File: src/rtl/mem_arbiter.sv
// mem_arbiter: shares one data_ram port between the instruction refill path
// and the data cache path. One transaction at a time (I-read, D-read,
// D-write, or atomic D writeback-then-refill), round-robin on ties.
// All outputs are registered: they are decoded from the next state/owner so
// that their timing matches a decode of the current state register.
module mem_arbiter #(
    parameter int RAM_LAT = 1
) (
    input  logic        clk,
    input  logic        rst,
    input  logic        i_req,
    input  logic [31:0] i_addr,
    output logic        i_ack,
    output logic [31:0] i_rdata,
    input  logic        d_req,
    input  logic        d_wr,
    input  logic        d_wb,
    input  logic [31:0] d_addr,
    input  logic [31:0] d_wb_addr,
    input  logic [31:0] d_wdata,
    output logic        d_ack,
    output logic [31:0] d_rdata,
    output logic        ram_en,
    output logic        ram_we,
    output logic [31:0] ram_addr,
    output logic [31:0] ram_wdata,
    input  logic [31:0] ram_rdata,
    output logic        busy,
    output logic [1:0]  grant
);

    typedef enum logic [2:0] {
        ST_IDLE = 3'd0,
        ST_WB   = 3'd1,
        ST_RD   = 3'd2,
        ST_WAIT = 3'd3,
        ST_WR   = 3'd4,
        ST_RESP = 3'd5
    } state_t;

    localparam logic [2:0] LAT_LOAD = 3'(RAM_LAT);

    // owner / last_grant encoding: 1'b0 = I side, 1'b1 = D side
    state_t      state_r, state_s;
    logic        owner_r, owner_s;
    logic        last_grant_r, last_grant_s;
    logic [2:0]  cnt_r, cnt_s;
    logic        pick_d_s;
    logic        cap_i_s, cap_d_s;

    logic        ram_en_s, ram_we_s, i_ack_s, d_ack_s, busy_s;
    logic [31:0] ram_addr_s, ram_wdata_s;
    logic [1:0]  grant_s;

    // State, owner, round-robin and latency counter registers
    always_ff @(posedge clk) begin
        if (rst) begin
            state_r      <= ST_IDLE;
            owner_r      <= 1'b0;
            last_grant_r <= 1'b0;
            cnt_r        <= 3'd0;
        end else begin
            state_r      <= state_s;
            owner_r      <= owner_s;
            last_grant_r <= last_grant_s;
            cnt_r        <= cnt_s;
        end
    end

    // Next-state logic: arbitration in IDLE, sequencing of the RAM access
    always_comb begin
        state_s      = state_r;
        owner_s      = owner_r;
        last_grant_s = last_grant_r;
        cnt_s        = cnt_r;
        pick_d_s     = 1'b0;
        cap_i_s      = 1'b0;
        cap_d_s      = 1'b0;
        case (state_r)
            ST_IDLE: begin
                if (i_req || d_req) begin
                    // On a tie the side not granted last wins
                    if (i_req && d_req) begin
                        pick_d_s = (last_grant_r == 1'b0);
                    end else begin
                        pick_d_s = d_req;
                    end
                    owner_s      = pick_d_s;
                    last_grant_s = pick_d_s;
                    if (!pick_d_s) begin
                        state_s = ST_RD;
                    end else if (d_wr) begin
                        state_s = ST_WR;
                    end else if (d_wb) begin
                        state_s = ST_WB;
                    end else begin
                        state_s = ST_RD;
                    end
                end else begin
                    state_s = ST_IDLE;
                end
            end
            ST_WB:   state_s = ST_RD;
            ST_WR:   state_s = ST_RESP;
            ST_RD: begin
                cnt_s   = LAT_LOAD;
                state_s = ST_WAIT;
            end
            ST_WAIT: begin
                cnt_s = cnt_r - 3'd1;
                if (cnt_r == 3'd1) begin
                    cap_i_s = !owner_r;
                    cap_d_s = owner_r;
                    state_s = ST_RESP;
                end else begin
                    state_s = ST_WAIT;
                end
            end
            ST_RESP: state_s = ST_IDLE;
            default: state_s = ST_IDLE;
        endcase
    end

    // Output decode from the next state and next owner
    always_comb begin
        ram_en_s    = 1'b0;
        ram_we_s    = 1'b0;
        ram_addr_s  = 32'd0;
        ram_wdata_s = 32'd0;
        case (state_s)
            ST_WB: begin
                ram_en_s    = 1'b1;
                ram_we_s    = 1'b1;
                ram_addr_s  = d_wb_addr;
                ram_wdata_s = d_wdata;
            end
            ST_WR: begin
                ram_en_s    = 1'b1;
                ram_we_s    = 1'b1;
                ram_addr_s  = d_addr;
                ram_wdata_s = d_wdata;
            end
            ST_RD: begin
                ram_en_s   = 1'b1;
                ram_addr_s = owner_s ? d_addr : i_addr;
            end
            default: begin
                ram_en_s = 1'b0;
            end
        endcase
        i_ack_s = (state_s == ST_RESP) && !owner_s;
        d_ack_s = (state_s == ST_RESP) && owner_s;
        busy_s  = (state_s != ST_IDLE);
        if (state_s == ST_IDLE) begin
            grant_s = 2'b00;
        end else begin
            grant_s = owner_s ? 2'b10 : 2'b01;
        end
    end

    // Registered RAM-side outputs, acks, busy and grant
    always_ff @(posedge clk) begin
        if (rst) begin
            ram_en    <= 1'b0;
            ram_we    <= 1'b0;
            ram_addr  <= 32'd0;
            ram_wdata <= 32'd0;
            i_ack     <= 1'b0;
            d_ack     <= 1'b0;
            busy      <= 1'b0;
            grant     <= 2'b00;
        end else begin
            ram_en    <= ram_en_s;
            ram_we    <= ram_we_s;
            ram_addr  <= ram_addr_s;
            ram_wdata <= ram_wdata_s;
            i_ack     <= i_ack_s;
            d_ack     <= d_ack_s;
            busy      <= busy_s;
            grant     <= grant_s;
        end
    end

    // Read data capture; each side holds its value until its next read
    always_ff @(posedge clk) begin
        if (rst) begin
            i_rdata <= 32'd0;
            d_rdata <= 32'd0;
        end else begin
            if (cap_i_s) begin
                i_rdata <= ram_rdata;
            end
            if (cap_d_s) begin
                d_rdata <= ram_rdata;
            end
        end
    end

endmodule

File: config.mk
export PLATFORM = ihp-sg13g2
export DESIGN_NAME = mem_arbiter
export DESIGN_NICKNAME = d
export VERILOG_FILES = /design/src/rtl/mem_arbiter.sv
export SDC_FILE = /design/constraint.sdc
export NUM_CORES = 1
export LEC_CHECK = 0
export BUFFER_PORTS_ARGS = -buffer_cell sg13g2_buf_2
export CAP_MARGIN = 20
export CORE_MARGIN = 20
export CORE_UTILIZATION = 37
export DETAILED_ROUTE_END_ITERATION = 8
export GPL_ROUTABILITY_DRIVEN = 0
export PLACE_DENSITY = 0.66
export SYNTH_ARGS = -nofsm -noshare
export SYNTH_HDL_FRONTEND = slang
export SYNTH_SLANG_ARGS = --single-unit
File: constraint.sdc
create_clock -name clk -period 1.3 [get_ports clk]
set_clock_uncertainty 0.05 [all_clocks]
set_input_delay 0.065 -clock clk [delete_from_list [all_inputs] [get_ports clk]]
set_output_delay 0.065 -clock clk [all_outputs]
set_load 0.03 [all_outputs]
==> results.py <==
metrics = {
    "setup_path": {
        "end_kind": "flip-flop",
        "arrival_ns": 1.57,
        "critical_path_required_ns": 1.49,
        "r2r_slack_ns": -0.07,
        "cp_num_buf_inv": 3,
        "cp_slowest_stage_delay_ns": 0.22,
        "critPathTopFamily": "compound AO/OA/AOI/OAI gates",
        "worst-path-max-fanout": 8,
        "crit_type": "reg -> reg",
        "crit_chain": "nand2b_1 > a221oi_1 > nor4_2 > buf_2 > buf_8 > buf_2 > a221oi_1 > a21oi_1",
        "r2r_cells": 8,
        "crit_path_top_delay_cell": "a221oi_1",
        "start_kind": "flip-flop",
        "cp_num_cells": 8,
    },
    "power": {
        "p_seq_frac": 0.458,
        "p_per_area_nw_per_um2": 648.1,
        "power.total_mw": 13.79,
        "pwr-share-comb": 0.155,
        "leakagePower_nw": 887.5,
        "p_sw_mw": 2.760,
        "ir_worst_vdd_mv": 8.850,
        "p_int_mw": 11.03,
        "swShare": 0.2002,
        "p_clk_frac": 0.386,
    },
    "sta": {
        "slew_headroom": 0.9064,
        "fmaxAchievable_ghz": 0.7277,
        "fin_ws_ns": -0.07422,
        "slew_viol_final": 0,
        "setup_violations": 20,
        "rsz0062_at_grt": "true",
        "finalCriticalPeriod_ns": 1.374,
        "worst_slew_pin_slew_ns": 0.2348,
        "finalCritPeriodShare": 1.057,
        "drv_fanout": 1,
        "hold_viol": 0,
    },
    "floorplan": {
        "die_y_microns": 220.5,
        "die_area_sq_um": 48610,
        "start_util": 0.3769,
        "rows": 47,
        "boundaryPins": 301,
        "core-area_sq_um": 31980,
        "tapCellCount": 0,
        "die_w_microns": 220.5,
    },
    "logic_synthesis": {
        "synth_compound_area_frac": 0.1219,
        "netlist_area_sq_um": 12050,
        "synthMuxAreaShare": 0,
        "synth_xor_area_frac": 0,
        "ys_types": 28,
        "synth-seq-area-share": 0.5812,
        "synth-simple-area-share": 0.2114,
        "avgSynthCellArea_sq_um": 17.67,
        "synthCells": 682,
        "yosys_warnings": 1,
        "synth_comb_area_leader": "simple AND/OR/NAND/NOR gates",
        "synth.ff_latch_count": 143,
    },
    "drt": {
        "first_pass_iters": 4,
        "drtAntennaViolNets": 0,
        "finalWirelength_microns": 39250,
        "drc": 0,
        "vias_per_cell": 5.195,
        "vias": 7372,
        "first_iter_violations": 391,
        "wl_per_cell_microns": 27.66,
    },
    "grt": {
        "grt_pass1_wl_microns": 57150,
        "grt_overflow": 0,
        "track_usage": 0.1037,
        "grt_max_degree": 17,
        "grt_pass1_vias": 7642,
        "antenna_found_initial": 0,
    },
    "clock_network": {
        "cts_inserted_buffers": 49,
        "numClockSinks": 143,
        "clk_pin_slew_ns": 0.03,
        "clk_latency_ns": 0.37,
        "htree_levels": 5,
        "cts_root_buffer": "buf_8",
        "cts_tree": "built",
        "clockBufferDepth": 3,
    },
    "outcome": {
        "violations": "fanout limit, setup timing",
        "status": "complete, but fails checks",
    },
    "finish": {
        "syn2layout_area_growth_pct": 76.50,
        "fin_area_sq_um": 21270,
        "diodes": 0,
        "layout_commonest_cell": "buf_2",
        "nets": 1572,
        "post_route_cells_drive_above_1_share": 0.3418,
        "final_cell_mix": "buf_2, dlygate4sd3_1, tiehi",
    },
    "hold_path": {
        "hold_depth": 5,
        "hold_class": "in -> reg",
    },
    "placement": {
        "dp_hpwl_microns": 25830,
        "io_buffers": 300,
        "place_area_sq_um": 16110,
    },
    "flow_run": {
        "cap_violations": 0,
    },
}
## Yosys cell counts
library cell	number	area, sq um
a21o_1	1	12.70
buf_4	16	232.2
or2_1	1	9.072
nor2b_1	2	18.14
buf_1	12	87.09
a21oi_1	101	916.3
a221oi_1	35	508.0
and4_1	2	29.03
nand2b_1	3	27.22
nor4_1	1	10.89
nand2_2	2	21.77
inv_1	37	201.4
and2_1	67	607.8
nand2_1	133	965.3
or2_2	1	10.89
nor3_2	1	16.33
or3_1	1	12.70
and3_1	1	12.70
nor4_2	4	87.09
nor3_1	38	344.7
buf_8	14	330.2
nor2_1	9	65.32
o21ai_1	2	18.14
dfrbpq_1	143	7005
buf_2	19	172.4
nand3_1	34	308.4
a21oi_2	1	14.52
tiehi	1	7.258
## path summary, 6_finish.rpt
path | start | to
worst min register to register | d_rdata[20] | d_rdata[20]
worst max-delay path | last_grant_r | ram_addr[29]
worst min-delay path | d_wr | state_r[0]
worst max register to register | last_grant_r | ram_addr[29]
## per-stage QoR
| step | instances | utilization | hold slack [ns] | setup slack (ns) | TNS (ns) |
|---|---|---|---|---|---|
| 6_report | 1419 | 0.6652 | 0.07300 | -0.07422 | -0.6840 |
| 5_1_grt | 1419 | 0.6652 | 0.07535 | -0.1275 | -2.728 |
| 4_1_cts | 1402 | 0.6405 | 0.03280 | -0.01291 | -0.07204 |
| 3_5_place_dp | 1169 | 0.5037 | 0.1661 | -0.06339 | -1.518 |
| 3_3_place_gp | 1169 | 0.5037 | 0.1657 | -0.04046 | -1.007 |
| 2_1_floorplan | 824 | - | 0.1015 | 0.09901 | 0 |
## layer usage
layer	track usage	vias up	wire length, microns	share of wire
Metal5	0	-	16	0.00041
Metal4	0.003288	4	1658	0.042
Metal3	0.1529	260	16110	0.41
Metal2	0.2724	3380	21460	0.55
Metal1	-	3728	-	-
## tightest hold or removal path, cell delays in order
cell     delay, ns
buf_2         0.07
nor3_1        0.06
a21oi_1       0.12
buf_1         0.10
nor2_1        0.04
## power groups by stage
| stage | Clock [mW] | Sequential (mW) | Combinational [mW] |
|---|---|---|---|
| after global placement | 0 | 6.36 | 1.45 |
| after floorplan | 0 | 6.52 | 0.739 |
| after global routing | 5.61 | 6.33 | 2.28 |
| after detailed placement | 0 | 6.36 | 1.47 |
| final | 5.33 | 6.32 | 2.14 |
| after CTS | 5.37 | 6.31 | 1.82 |
## flip-flops by register name, summed over array words and instances, names as in the netlist
name and flops:
owner_r 1, ram_wdata 32, last_grant_r 1, i_rdata 32
cnt_r 3, state_r 3, ram_we 1, d_rdata 32
grant 2, ram_addr 32, i_ack 1, ram_en 1
busy 1, d_ack 1
## timing repair
action | in CTS | in global routing
hold buffers | 163 | 0
endpoints found under the setup margin | 90 | 122
hold endpoints to repair | 133 | 0
gates cloned | 0 | 0
setup buffers | 6 | 19
pin swaps | 11 | 43
gates resized for setup | 17 | 107
## logic make-up (layout without fill, tap and decap cells)
| group | Yosys count | count (layout) |
|---|---|---|
| other | 1 | 143 |
| AOI/OAI and AO/OA | 140 | 140 |
| buffers and inverters | 98 | 693 |
| and+or+nand+nor | 300 | 300 |
| DFF | 143 | 143 |
## layout make-up
cell class,count,area (sq um)
tie,143,1038
fill,1442,10710
sequential,143,7013
multi-input combinational,440,4238
timing repair buffer,592,7198
clock inverter,15,81.65
inverter,37,201.4
clock buffer,49,1504
Note: power is estimated with default switching activity, not from simulation.
